**config.mk**
```make
export PLATFORM = ihp-sg13g2
export DESIGN_NAME = uc_reg_loader
export DESIGN_NICKNAME = d
export VERILOG_FILES = /design/src/rtl/uc_reg_loader.sv
export SDC_FILE = /design/constraint.sdc
export NUM_CORES = 1
export LEC_CHECK = 0
export BUFFER_PORTS_ARGS = -buffer_cell sg13g2_buf_2
export CORE_AREA = 22 22 220 301
export DETAILED_ROUTE_END_ITERATION = 10
export DIE_AREA = 0 0 242 323
export PLACE_DENSITY = 0.44
export RECOVER_POWER = 50
export SETUP_SLACK_MARGIN = 0.05
export SLEW_MARGIN = 20
export SYNTH_ARGS = -nofsm -noshare
export SYNTH_HDL_FRONTEND = slang
export SYNTH_SLANG_ARGS = --single-unit
```
**constraint.sdc**
```tcl
create_clock -name CLK -period 2.22 [get_ports CLK]
set_input_delay 0.333 -clock CLK [delete_from_list [all_inputs] [get_ports CLK]]
set_output_delay 0.333 -clock CLK [all_outputs]
set_load 0.01 [all_outputs]
```
**src/rtl/uc_reg_loader.sv**
```systemverilog
// -----------------------------------------------------------------------------
// uc_reg_loader
//
// Purpose
//   Receives configuration frames from a microcontroller over a slow,
//   CLK-asynchronous serial link (CS_N / SCK / MOSI) and commits them
//   atomically into one of two register banks that feed a downstream
//   generator:
//     - DYNREG  (SIZESRDYN bits)  : selector bit 0
//     - STATREG (SIZESRSTAT bits) : selector bit 1
//   Frame on the wire, MSB first, one bit per SCK rising edge:
//     selector, payload[W-1:0] (, even-parity bit)
//   A frame is only committed if it carries exactly the expected number of
//   bits (and correct parity when enabled). Anything else is discarded with a
//   FRAME_ERR pulse. A commit is held off while HOLD is high.
//
// Configuration macro
//   UC_LOADER_PARITY_CHECK_EN : when defined, every frame ends with an even
//   parity bit covering selector + payload; a wrong parity discards the
//   frame. When undefined, frames are 1 + payload bits long, no parity.
//
// Parameters
//   SIZESRDYN   : dynamic register width (default 16)
//   SIZESRSTAT  : static register width (default 88)
//   SYNC_STAGES : synchronizer depth for the uC inputs (>= 2)
//
// Ports
//   CLK        in   system clock, rising edge
//   RST_N      in   asynchronous active-low reset
//   UC_CS_N    in   uC frame select, active low, asynchronous
//   UC_SCK     in   uC serial clock, asynchronous
//   UC_MOSI    in   uC serial data
//   HOLD       in   downstream busy; blocks committing
//   DYNREG     out  committed dynamic word
//   STATREG    out  committed static word
//   DYN_VALID  out  set after the first dynamic commit
//   STAT_VALID out  set after the first static commit
//   LOAD_DONE  out  one-cycle pulse per commit
//   FRAME_ERR  out  one-cycle pulse per discarded frame
//   BUSY       out  high whenever the FSM is not IDLE
//   FSM_STATE  out  debug view of the FSM state register
//                   (0 IDLE, 1 SEL, 2 SHIFT, 3 CHECK, 4 PENDING)
//
// Commit contract
//   HOLD works as an inverted "ready" from the consumer: a frame that passed
//   CHECK is held (state PENDING, payload frozen in the shift register) until
//   the first cycle in which HOLD is low; in that cycle the target register,
//   its VALID flag and LOAD_DONE are all written on the same clock edge, so
//   the consumer never observes a partially updated word.
// -----------------------------------------------------------------------------
module uc_reg_loader #(
  parameter int SIZESRDYN   = 16,
  parameter int SIZESRSTAT  = 88,
  parameter int SYNC_STAGES = 2
) (
  input  logic                  CLK,
  input  logic                  RST_N,
  input  logic                  UC_CS_N,
  input  logic                  UC_SCK,
  input  logic                  UC_MOSI,
  input  logic                  HOLD,
  output logic [SIZESRDYN-1:0]  DYNREG,
  output logic [SIZESRSTAT-1:0] STATREG,
  output logic                  DYN_VALID,
  output logic                  STAT_VALID,
  output logic                  LOAD_DONE,
  output logic                  FRAME_ERR,
  output logic                  BUSY,
  output logic [2:0]            FSM_STATE
);

`ifdef UC_LOADER_PARITY_CHECK_EN
  localparam int PAR = 1;
`else
  localparam int PAR = 0;
`endif

  localparam int MAXW    = (SIZESRSTAT > SIZESRDYN) ? SIZESRSTAT : SIZESRDYN;
  // Shift register holds payload plus the optional parity bit (LSB).
  localparam int SHW     = MAXW + PAR;
  localparam int MAX_LEN = 1 + MAXW + PAR;
  // Counter must be able to exceed the longest legal frame so that an
  // overlong frame never aliases onto a legal length.
  localparam int CNT_W   = $clog2(MAX_LEN + 2);

  localparam logic [CNT_W-1:0] DYN_LEN  = CNT_W'(1 + SIZESRDYN + PAR);
  localparam logic [CNT_W-1:0] STAT_LEN = CNT_W'(1 + SIZESRSTAT + PAR);
  localparam logic [CNT_W-1:0] CNT_MAX  = {CNT_W{1'b1}};

  typedef enum logic [2:0] {
    S_IDLE    = 3'd0,
    S_SEL     = 3'd1,
    S_SHIFT   = 3'd2,
    S_CHECK   = 3'd3,
    S_PENDING = 3'd4
  } state_t;

  // ---------------------------------------------------------------------------
  // Input synchronizers and edge detection
  // ---------------------------------------------------------------------------
  logic [SYNC_STAGES-1:0] cs_sync_q;
  logic [SYNC_STAGES-1:0] sck_sync_q;
  logic [SYNC_STAGES-1:0] mosi_sync_q;
  logic                   cs_prev_q;
  logic                   sck_prev_q;

  logic cs_s;
  logic sck_s;
  logic mosi_s;
  logic cs_fall;
  logic cs_rise;
  logic sck_rise;

  always_ff @(posedge CLK or negedge RST_N) begin
    if (!RST_N) begin
      cs_sync_q   <= '0;
      sck_sync_q  <= '0;
      mosi_sync_q <= '0;
      cs_prev_q   <= 1'b0;
      sck_prev_q  <= 1'b0;
    end else begin
      cs_sync_q   <= {cs_sync_q[SYNC_STAGES-2:0], UC_CS_N};
      sck_sync_q  <= {sck_sync_q[SYNC_STAGES-2:0], UC_SCK};
      mosi_sync_q <= {mosi_sync_q[SYNC_STAGES-2:0], UC_MOSI};
      cs_prev_q   <= cs_s;
      sck_prev_q  <= sck_s;
    end
  end

  assign cs_s   = cs_sync_q[SYNC_STAGES-1];
  assign sck_s  = sck_sync_q[SYNC_STAGES-1];
  // MOSI goes through the same depth as SCK, so on a detected SCK rise the
  // synchronized MOSI is the bit the uC set up before that rise.
  assign mosi_s = mosi_sync_q[SYNC_STAGES-1];

  // The edge history resets to 0, so a falling CS_N edge can only be seen
  // after CS_N has been observed high following reset release. A frame that
  // was in flight across reset is therefore ignored until it ends.
  assign cs_fall  = cs_prev_q & ~cs_s;
  assign cs_rise  = ~cs_prev_q & cs_s;
  assign sck_rise = ~sck_prev_q & sck_s;

  // ---------------------------------------------------------------------------
  // Frame capture registers
  // ---------------------------------------------------------------------------
  state_t           state_q, state_d;
  logic             sel_q, sel_d;
  logic [CNT_W-1:0] cnt_q, cnt_d;
  logic             par_q, par_d;
  logic [SHW-1:0]   shreg_q, shreg_d;

  logic [SIZESRDYN-1:0]  dynreg_q, dynreg_d;
  logic [SIZESRSTAT-1:0] statreg_q, statreg_d;
  logic                  dyn_valid_q, dyn_valid_d;
  logic                  stat_valid_q, stat_valid_d;
  logic                  load_done_q, load_done_d;
  logic                  frame_err_q, frame_err_d;

  logic len_ok;
  logic parity_ok;
  logic frame_ok;

  // cnt_q counts every bit of the frame, selector and parity included.
  assign len_ok = (cnt_q == (sel_q ? STAT_LEN : DYN_LEN));

`ifdef UC_LOADER_PARITY_CHECK_EN
  // par_q is the XOR of every received bit; even parity leaves it at 0.
  assign parity_ok = ~par_q;
`else
  assign parity_ok = 1'b1;
`endif

  assign frame_ok = len_ok & parity_ok;

  // ---------------------------------------------------------------------------
  // FSM: state register
  // ---------------------------------------------------------------------------
  always_ff @(posedge CLK or negedge RST_N) begin
    if (!RST_N) begin
      state_q <= S_IDLE;
    end else begin
      state_q <= state_d;
    end
  end

  // ---------------------------------------------------------------------------
  // FSM: next-state logic
  // ---------------------------------------------------------------------------
  always_comb begin
    state_d = state_q;
    case (state_q)
      S_IDLE: begin
        if (cs_fall) state_d = S_SEL;
      end
      S_SEL: begin
        // A CS_N rise wins over a coincident SCK rise: the frame is over.
        if (cs_rise)       state_d = S_CHECK;
        else if (sck_rise) state_d = S_SHIFT;
      end
      S_SHIFT: begin
        if (cs_rise) state_d = S_CHECK;
      end
      S_CHECK: begin
        if (frame_ok && HOLD) state_d = S_PENDING;
        else                  state_d = S_IDLE;
      end
      S_PENDING: begin
        // CS_N and SCK activity is deliberately not looked at here.
        if (!HOLD) state_d = S_IDLE;
      end
      default: state_d = S_IDLE;
    endcase
  end

  // ---------------------------------------------------------------------------
  // FSM: output logic
  // ---------------------------------------------------------------------------
  logic commit;
  logic discard;
  logic busy;

  always_comb begin
    commit  = 1'b0;
    discard = 1'b0;
    busy    = (state_q != S_IDLE);
    case (state_q)
      S_CHECK: begin
        commit  = frame_ok & ~HOLD;
        discard = ~frame_ok;
      end
      S_PENDING: begin
        commit  = ~HOLD;
      end
      default: begin
        commit  = 1'b0;
        discard = 1'b0;
      end
    endcase
  end

  // ---------------------------------------------------------------------------
  // Datapath next-state
  // ---------------------------------------------------------------------------
  always_comb begin
    sel_d        = sel_q;
    cnt_d        = cnt_q;
    par_d        = par_q;
    shreg_d      = shreg_q;
    dynreg_d     = dynreg_q;
    statreg_d    = statreg_q;
    dyn_valid_d  = dyn_valid_q;
    stat_valid_d = stat_valid_q;
    load_done_d  = commit;
    frame_err_d  = discard;

    case (state_q)
      S_IDLE: begin
        if (cs_fall) begin
          sel_d   = 1'b0;
          cnt_d   = '0;
          par_d   = 1'b0;
          shreg_d = '0;
        end
      end
      S_SEL: begin
        if (sck_rise && !cs_rise) begin
          sel_d = mosi_s;
          cnt_d = CNT_W'(1);
          par_d = mosi_s;
        end
      end
      S_SHIFT: begin
        if (sck_rise && !cs_rise) begin
          shreg_d = {shreg_q[SHW-2:0], mosi_s};
          par_d   = par_q ^ mosi_s;
          if (cnt_q != CNT_MAX) cnt_d = cnt_q + CNT_W'(1);
        end
      end
      default: begin
        sel_d = sel_q;
      end
    endcase

    // The payload sits right above the optional parity bit.
    if (commit) begin
      if (sel_q) begin
        statreg_d    = shreg_q[PAR +: SIZESRSTAT];
        stat_valid_d = 1'b1;
      end else begin
        dynreg_d     = shreg_q[PAR +: SIZESRDYN];
        dyn_valid_d  = 1'b1;
      end
    end
  end

  // ---------------------------------------------------------------------------
  // Datapath registers
  // ---------------------------------------------------------------------------
  always_ff @(posedge CLK or negedge RST_N) begin
    if (!RST_N) begin
      sel_q        <= 1'b0;
      cnt_q        <= '0;
      par_q        <= 1'b0;
      shreg_q      <= '0;
      dynreg_q     <= '0;
      statreg_q    <= '0;
      dyn_valid_q  <= 1'b0;
      stat_valid_q <= 1'b0;
      load_done_q  <= 1'b0;
      frame_err_q  <= 1'b0;
    end else begin
      sel_q        <= sel_d;
      cnt_q        <= cnt_d;
      par_q        <= par_d;
      shreg_q      <= shreg_d;
      dynreg_q     <= dynreg_d;
      statreg_q    <= statreg_d;
      dyn_valid_q  <= dyn_valid_d;
      stat_valid_q <= stat_valid_d;
      load_done_q  <= load_done_d;
      frame_err_q  <= frame_err_d;
    end
  end

  assign DYNREG     = dynreg_q;
  assign STATREG    = statreg_q;
  assign DYN_VALID  = dyn_valid_q;
  assign STAT_VALID = stat_valid_q;
  assign LOAD_DONE  = load_done_q;
  assign FRAME_ERR  = frame_err_q;
  assign BUSY       = busy;
  assign FSM_STATE  = state_q;

endmodule

```
==> impl_metrics.ini, run 1 <==
[timing]
fin_setup_tns_ns = 0
slew_viol_final = 0
final-hold-violation-count = 0
post-route-min-period_ns = 1.67
drv_fanout = 0
relSlewSlack_pct = 78.9
finClkSkew_ns = 0.00574
grt_setup_unrepaired = no
setup_viol = 0
min_period_over_period_pct = 75.0
fmax_mhz = 600
worst_slew_pin_slew_ns = 0.530
whs_ns = 0.123

[placed_design]
hpwl_mm = 20.2
port_buffers = 117
place_congestion = 0.497

[grt]
grt_max_degree = 9
grt_pass1_wl_mm = 41.2
grt_pass1_vias = 5569
globalRoute.totalOverflow = 0
antenna_found_initial = 0
grt_util_all_layers_pct = 4.63

[logic_synthesis]
ys_warn_count = 1
synth_seq_cells = 215
avgSynthCellArea_um2 = 24.6
synthesis.nets = 622
synth_flop_cell = dfrbpq_1
synth_seq_area_share_pct = 69.7
yosysUniqueCellTypes = 27
syn_inst = 616
mappedNetlistArea_um2 = 15100

[worst_setup_path]
crit_required_ns = 2.40
startpoint_type = register
cp.arrival_ns = 1.85
critPathMaxFanout = 8
endpoint_kind = register
worstSetupPathType = reg -> reg

[clock_network]
clk_latency_ns = 0.30
htreeDepth = 2
tritoncts = done
root_buffer = buf_8
cts_setup_buffers = 0
clkTransAtPathRegs_ns = 0.03
cts_made_buffers = 32
cts-resized-gates = 0
cts_buffer_depth = 3
clkSinkCount = 215
cts_hold_buf = 0

[finish]
area_growth_pct = 16.6
layout-drive-gt1-share_pct = 10.7
n_antenna_cell = 0
fillCellCount = 3506
fin_nets = 825

[die]
initial_utilization_pct = 27.7
tap_cells = 0
dieArea_um2 = 78200
die_h_um = 323
placementRows = 73
ios = 118
core-area_um2 = 54600
chipWidth_um = 242

[routing]
avgViaCountPerCell = 6.10
antenna_left = 0
wire_per_inst_um = 32.9
drtIter0Drc = 114
via_count = 4999
drt-pass1-iter-count = 4
routed_wl_mm = 26.9
drc = 0

[outcome]
outcome = complete, no violations

[power]
power_density_nw_per_um2 = 501
ir_worst_vdd_uv = 6300
leakage_nw = 2410

[worst_hold_path]
hp-class = in -> reg

[run]
drv_cap = 0
[stage by stage]
stage | instance area, um^2 | utilization [%] | power (mW) | setup slack [ns] | instances
floorplan | 15100 | - | 5.65 | 1.01 | 616
global placement | 16400 | 30.0 | 5.83 | 0.508 | 785
detailed placement | 16400 | 30.0 | 5.83 | 0.520 | 785
CTS | 17800 | 32.6 | 8.94 | 0.503 | 819
global route | 17600 | 32.3 | 9.11 | 0.316 | 819
finish | 17600 | 32.3 | 8.84 | 0.554 | 819
[registers in the layout (all words and copies together), names as in the netlist]
| register | count |
|---|---|
| STAT_VALID | 1 |
| STATREG | 88 |
| sck_sync_q | 2 |
| sck_prev_q | 1 |
| FSM_STATE | 3 |
| sel_q | 1 |
| cs_sync_q | 2 |
| cnt_q | 7 |
| FRAME_ERR | 1 |
| LOAD_DONE | 1 |
| DYNREG | 16 |
| DYN_VALID | 1 |
| mosi_sync_q | 2 |
| cs_prev_q | 1 |
| shreg_q | 88 |
[final timing paths]
check	startpoint	end	slack, ns	cells past startpoint
worst max-delay path	FSM_STATE[0]$_DFFE_PN0P_	shreg_q[4]$_DFFE_PN0P_	0.55	8
worst min-delay path	UC_MOSI	mosi_sync_q[0]$_DFF_PN0_	0.12	1
worst max register to register	FSM_STATE[0]$_DFFE_PN0P_	shreg_q[4]$_DFFE_PN0P_	0.55	8
worst min register to register	cs_sync_q[0]$_DFF_PN0_	cs_sync_q[1]$_DFF_PN0_	0.20	0
max in group asynchronous	RST_N	shreg_q[67]$_DFFE_PN0P_	0.99	4
min in group asynchronous	RST_N	STATREG[2]$_DFFE_PN0P_	0.46	1
[worst max-delay path, stage by stage (launching register included)]
cell and delay [ns]:
dfrbpq_1 0.21, buf_1 0.13, nand2b_1 0.12, nor4_2 0.39
buf_1 0.20, buf_1 0.18, buf_1 0.20, a22oi_1 0.09
inv_1 0.04
[final cells by class]
cell class                 instances  area [um^2]  area share, %
inverter                          94          517           2.93
clock buffer                      33         1390           7.87
sequential                       215        10500           59.7
timing repair buffer             208         1620           9.18
multi-input combinational        268         3570           20.3
clock inverter                     1         5.44         0.0309
[cells by family after synthesis]
| family | after synthesis | synth area share (%) |
|---|---|---|
| AO/OA/AOI/OAI | 114 | 7.93 |
| buffers and inverters | 133 | 6.74 |
| flip-flops | 215 | 69.7 |
| multiplexers | 105 | 12.6 |
| AND/OR/NAND/NOR | 49 | 3.06 |
[where the power goes]
group | internal (mW) | total [mW] | switching [mW]
Combinational | 0.119 | 0.396 | 0.278
Sequential | 5.32 | 5.37 | 0.0442
Clock | 1.99 | 3.07 | 1.08
[placed cells by master, fill, tap and decap left out, types with 6 or more instances in the layout]
cell,synthesis,layout
buf_16,2,28
buf_2,13,48
a21oi_1,6,6
o21ai_1,17,17
buf_1,10,157
dfrbpq_1,215,215
inv_1,93,94
a22oi_1,90,90
nand2b_1,8,8
nor2_1,11,11
mux2_1,105,105
nand3_1,6,6
[Yosys cell counts, types with 4 or more instances]
cell type / instances / area share, %
a21oi_1: 6 / 0.36
a22oi_1: 90 / 6.5
buf_1: 10 / 0.48
buf_2: 13 / 0.78
buf_4: 12 / 1.2
dfrbpq_1: 215 / 70
inv_1: 93 / 3.3
mux2_1: 105 / 13
nand2b_1: 8 / 0.48
nand3_1: 6 / 0.36
nor2_1: 11 / 0.53
nor2b_1: 4 / 0.24
nor3_1: 5 / 0.30
o21ai_1: 17 / 1.0
[routing by layer]
layer / track usage (%) / wire length, um / up-vias
Metal4: 0 / 272 / 0
Metal1: - / - / 2715
Metal5: 0 / 0 / -
Metal2: 11.7 / 14700 / 2266
Metal3: 7.26 / 12000 / 18
(Power assumes the default switching activity.)
==> inputs of run 2 (changes only) <==
--- a/config.mk
+++ b/config.mk
@@ -9,7 +9,7 @@
 export CORE_AREA = 22 22 220 301
 export DETAILED_ROUTE_END_ITERATION = 10
 export DIE_AREA = 0 0 242 323
-export PLACE_DENSITY = 0.44
+export PLACE_DENSITY = 0.46
 export RECOVER_POWER = 50
 export SETUP_SLACK_MARGIN = 0.05
 export SLEW_MARGIN = 20
==> constraint.sdc (replaced) <==
create_clock -name CLK -period 1.5 [get_ports CLK]
set_input_delay 0.225 -clock CLK [delete_from_list [all_inputs] [get_ports CLK]]
set_output_delay 0.225 -clock CLK [all_outputs]
set_load 0.01 [all_outputs]
==> impl_metrics.ini, run 2 (synthesized netlist as in run 1, its figures left out) <==
[outcome]
outcome = complete, no violations

[grt]
grt_util_all_layers_pct = 4.58
grt_pass1_vias = 5678
grt_max_degree = 9
antenna_found_initial = 0
grt_pass1_wl_mm = 41.1
globalRoute.totalOverflow = 0

[timing]
worst_slew_pin_slew_ns = 0.275
drv_fanout = 0
fin_setup_tns_ns = 0
relSlewSlack_pct = 89.0
final-hold-violation-count = 0
finClkSkew_ns = 0.00606
fmax_mhz = 752
slew_viol_final = 0
min_period_over_period_pct = 88.6
grt_setup_unrepaired = no
setup_viol = 0
post-route-min-period_ns = 1.33

[worst_setup_path]
startpoint_type = register
r2r_start = sel_q$_DFFE_PN0P_
ff2ff_setup_slack_ns = 0.17
r2r-end = STATREG[74]$_DFFE_PN0P_
worstSetupPathType = reg -> reg
r2r.worst_path.cells = 7
crit_required_ns = 1.69
endpoint_kind = register
cp.arrival_ns = 1.51
critPathMaxFanout = 8

[die]
initial_utilization_pct = 27.7
dieArea_um2 = 78200
die_h_um = 323
chipWidth_um = 242
core-area_um2 = 54600
placementRows = 73
ios = 118
tap_cells = 0

[routing]
antenna_left = 0
via_count = 5069
routed_wl_mm = 26.7
avgViaCountPerCell = 6.01
drc = 0
drtIter0Drc = 102
drt-pass1-iter-count = 4
wire_per_inst_um = 31.6

[finish]
fin_cells = 843
layout-drive-gt1-share_pct = 16.0
layout_common_cells = 215 x dfrbpq_1, 131 x buf_1, 105 x mux2_1, 94 x inv_1, 90 x a22oi_1
layout_commonest_cell = dfrbpq_1
post-route-util_pct = 33.1
multi_input_area_um2 = 3570
n_antenna_cell = 0
regArea_um2 = 10500
fillCellCount = 3466
area_growth_pct = 19.4
fin_nets = 849

[power]
power_density_nw_per_um2 = 729
leakage_nw = 2390
ir_worst_vdd_uv = 12200

[clock_network]
htreeDepth = 2
cts_buffer_depth = 3
clkTransAtPathRegs_ns = 0.03
root_buffer = buf_8
clkSinkCount = 215
cts_made_buffers = 32
clk_latency_ns = 0.31
tritoncts = done

[run]
drv_cap = 0

[worst_hold_path]
hold_end = LOAD_DONE$_DFF_PN0_
min_path_cells = 2
min_from = HOLD
hp-class = in -> reg

[placed_design]
place_congestion = 0.498
dp.cells = 803
hpwl_mm = 20.1
port_buffers = 117
-- run 2: changes by cell type in the layout (fill, tap and decap cells not counted), sizes merged --
| cell | previous run | this run |
|---|---|---|
| dlygate4sd3 | 0 | 3 |
| buf | 241 | 262 |
-- run 2: repair_timing --
action	4_1_cts	5_1_grt
setup endpoints to repair	0	82
endpoints found under the hold margin	3	0
setup buffers	0	3
gates resized for setup	0	9
hold buffers	3	0
-- run 2: how the worst max path moves through the flow --
stage                                  start  cells after the start                      end
detailed placement         sel_q$_DFFE_PN0P_                      6   DYNREG[14]$_DFFE_PN0P_
CTS                        sel_q$_DFFE_PN0P_                      7  STATREG[83]$_DFFE_PN0P_
floorplan           FSM_STATE[2]$_DFFE_PN0P_                      9  STATREG[78]$_DFFE_PN0P_
finish                     sel_q$_DFFE_PN0P_                      7  STATREG[74]$_DFFE_PN0P_
global placement           sel_q$_DFFE_PN0P_                      7  STATREG[87]$_DFFE_PN0P_
global route        FSM_STATE[1]$_DFFE_PN0P_                      9  shreg_q[38]$_DFFE_PN0P_
-- run 2: layout make-up --
type                            instances  share of cell area, %
Sequential cell                       215                   58.3
Inverter                               94                   2.86
Multi-Input combinational cell        268                   19.8
Timing Repair Buffer                  232                   11.3
Clock buffer                           33                   7.69
Clock inverter                          1                 0.0302
-- run 2: report_power, final --
group / switching (mW) / internal [mW]
clock: 1.61 / 2.94
sequential: 0.0612 / 7.88
combinational: 0.424 / 0.239
total: 2.10 / 11.1
-- run 2: worst max-delay path, cell delays in order (launching register included) --
cell,delay (ns)
dfrbpq_1,0.22
and2_1,0.10
a21oi_1,0.12
nor4_2,0.07
o21ai_1,0.16
buf_4,0.18
buf_1,0.17
mux2_1,0.19
-- run 2: layer usage --
| metal | vias to the layer above | routed length [um] | global-route usage (%) |
|---|---|---|---|
| Metal1 | 2763 | - | - |
| Metal2 | 2298 | 14500 | 11.3 |
| Metal3 | 8 | 12100 | 7.46 |
| Metal4 | 0 | 18 | 0 |
| Metal5 | - | 0 | 0 |
-- run 2: stage by stage --
step	hold WS [ns]	area [um^2]	power (mW)	setup WS, ns
6_report	0.0791	18100	13.2	0.171
5_1_grt	0.0502	18100	13.5	0.0518
4_1_cts	0.0582	18100	13.3	0.0992
3_5_place_dp	0.192	16700	8.68	0.0975
3_3_place_gp	0.193	16700	8.68	0.0952
2_1_floorplan	0.184	15100	8.36	0.292
==> inputs of run 3 (changes only) <==
--- a/config.mk
+++ b/config.mk
@@ -6,13 +6,12 @@
 export NUM_CORES = 1
 export LEC_CHECK = 0
 export BUFFER_PORTS_ARGS = -buffer_cell sg13g2_buf_2
-export CORE_AREA = 22 22 220 301
+export CORE_AREA = 22 22 169 230
 export DETAILED_ROUTE_END_ITERATION = 10
-export DIE_AREA = 0 0 242 323
-export PLACE_DENSITY = 0.46
+export DIE_AREA = 0 0 191 252
+export PLACE_DENSITY = 0.76
 export RECOVER_POWER = 50
 export SETUP_SLACK_MARGIN = 0.05
-export SLEW_MARGIN = 20
 export SYNTH_ARGS = -nofsm -noshare
 export SYNTH_HDL_FRONTEND = slang
 export SYNTH_SLANG_ARGS = --single-unit
==> impl_metrics.ini, run 3 (synthesized netlist as in run 1, its figures left out) <==
[grt]
grt_pass1_wl_mm = 39.9
globalRoute.totalOverflow = 0
busiest_layer = Metal2
grt_pass1_vias = 5627
use_metal4_pct = 0
grt_max_degree = 9
grt_util_all_layers_pct = 6.96
grt_util_metal3_pct = 9.73
antenna_found_initial = 0
grtUsagemetal2_pct = 19.1

[routing]
drtIter0Drc = 217
via_count = 5294
drt-pass1-iter-count = 4
wire_per_inst_um = 30.5
avgViaCountPerCell = 6.37
antenna_left = 0
routed_wl_mm = 25.3
drc = 0

[die]
core-area_um2 = 30000
initial_utilization_pct = 50.4
die_h_um = 252
ios = 118
tap_cells = 0
placementRows = 54
dieArea_um2 = 48100
chipWidth_um = 191

[power]
power_density_nw_per_um2 = 726
switching_share_pct = 15.5
leakage_nw = 884
p_sw_mw = 2.01
clockPowerShare_pct = 34.3
ir_worst_vdd_uv = 5720
power.internal_mw = 11.0
p_comb_share_pct = 4.7
pwr-share-seq_pct = 61.0

[timing]
min_period_over_period_pct = 91.1
worst_slew_pin_slew_ns = 0.286
relSlewSlack_pct = 88.6
post-route-min-period_ns = 1.37
grt_setup_unrepaired = yes
final-hold-violation-count = 0
fmax_mhz = 732
slew_viol_final = 0
setup_viol = 0
finClkSkew_ns = 0.00947
fin_setup_tns_ns = 0
drv_fanout = 0

[worst_setup_path]
crit_required_ns = 1.67
endpoint_kind = register
critPathMaxFanout = 8
startpoint_type = register
worstSetupPathType = reg -> reg
cp.arrival_ns = 1.53

[finish]
layout-drive-gt1-share_pct = 15.5
regArea_um2 = 10500
multi_input_area_um2 = 3570
final_area_um2 = 18000
post-route-util_pct = 59.9
fin_nets = 837
layout_common_cells = 215 x dfrbpq_1, 126 x buf_1, 105 x mux2_1, 94 x inv_1, 90 x a22oi_1
fillCellCount = 1449
layout_commonest_cell = dfrbpq_1
area_growth_pct = 18.7
n_antenna_cell = 0

[clock_network]
root_buffer = buf_8
clk_latency_ns = 0.29
tritoncts = done
clkTransAtPathRegs_ns = 0.03
clkSinkCount = 215
cts_buffer_depth = 3
htreeDepth = 2
cts_made_buffers = 32

[placed_design]
placed_cell_area_um2 = 16600
port_buffers = 117
place_congestion = 0.514
hpwl_mm = 19.0

[run]
drv_cap = 0

[outcome]
outcome = complete, no violations

[worst_hold_path]
hp-class = in -> reg
-- run 3: cell types whose count changed in the layout (fill, tap and decap cells not counted) --
| cell | before | now |
|---|---|---|
| buf_4 | 9 | 5 |
| buf_8 | 12 | 14 |
| buf_2 | 82 | 78 |
| dlygate4sd3_1 | 3 | 2 |
| buf_1 | 131 | 126 |
-- run 3: final cells by class --
cell class	count	share of cell area [%]
clock buffer	33	7.73
timing repair buffer	220	10.8
sequential	215	58.7
inverter	94	2.88
clock inverter	1	0.0303
multi-input combinational	268	19.9
-- run 3: final timing paths --
path	start	slack [ns]	endpoint	cells past startpoint
max	FSM_STATE[0]$_DFFE_PN0P_	0.13	STATREG[51]$_DFFE_PN0P_	8
min	UC_CS_N	0.03	cs_sync_q[0]$_DFF_PN0_	1
max reg2reg	FSM_STATE[0]$_DFFE_PN0P_	0.13	STATREG[51]$_DFFE_PN0P_	8
min reg2reg	mosi_sync_q[0]$_DFF_PN0_	0.19	mosi_sync_q[1]$_DFF_PN0_	0
max in group asynchronous	RST_N	0.43	shreg_q[41]$_DFFE_PN0P_	4
min in group asynchronous	RST_N	0.35	FRAME_ERR$_DFF_PN0_	1
-- run 3: power by group through the flow --
| stage | logic, mW | registers (mW) | clock network (mW) |
|---|---|---|---|
| 6_report | 0.609 | 7.95 | 4.47 |
| 5_1_grt | 0.674 | 7.95 | 4.72 |
| 4_1_cts | 0.604 | 7.95 | 4.53 |
| 3_5_place_dp | 0.596 | 8.01 | 0 |
| 3_3_place_gp | 0.566 | 8.00 | 0 |
| 2_1_floorplan | 0.377 | 7.98 | 0 |
-- run 3: metal layers --
layer | up-vias | wire length [um]
Metal5 | - | 7
Metal4 | 2 | 434
Metal3 | 84 | 10100
Metal2 | 2477 | 14700
Metal1 | 2731 | -
-- run 3: critical path, stage by stage (launching register included) --
cell      delay, ns
dfrbpq_1       0.25
nand3_1        0.16
nor4_2         0.19
o21ai_1        0.12
buf_4          0.11
buf_8          0.09
buf_8          0.09
buf_2          0.10
mux2_1         0.14
-- run 3: what timing repair did --
action,CTS,global route
setup buffers,2,5
pin swaps,2,4
hold buffers,0,2
endpoints found under the setup margin,4,91
resized for setup,0,7
hold endpoints to repair,0,2
-- run 3: through the flow --
step / instances / total power [mW] / hold WS [ns] / setup slack, ns
2_1_floorplan: 616 / 8.36 / 0.184 / 0.292
3_3_place_gp: 788 / 8.57 / 0.186 / 0.155
3_5_place_dp: 788 / 8.61 / 0.186 / 0.0299
4_1_cts: 824 / 13.1 / 0.00935 / 0.0526
5_1_grt: 831 / 13.3 / 0.00367 / 0.0385
6_report: 831 / 13.0 / 0.0258 / 0.134
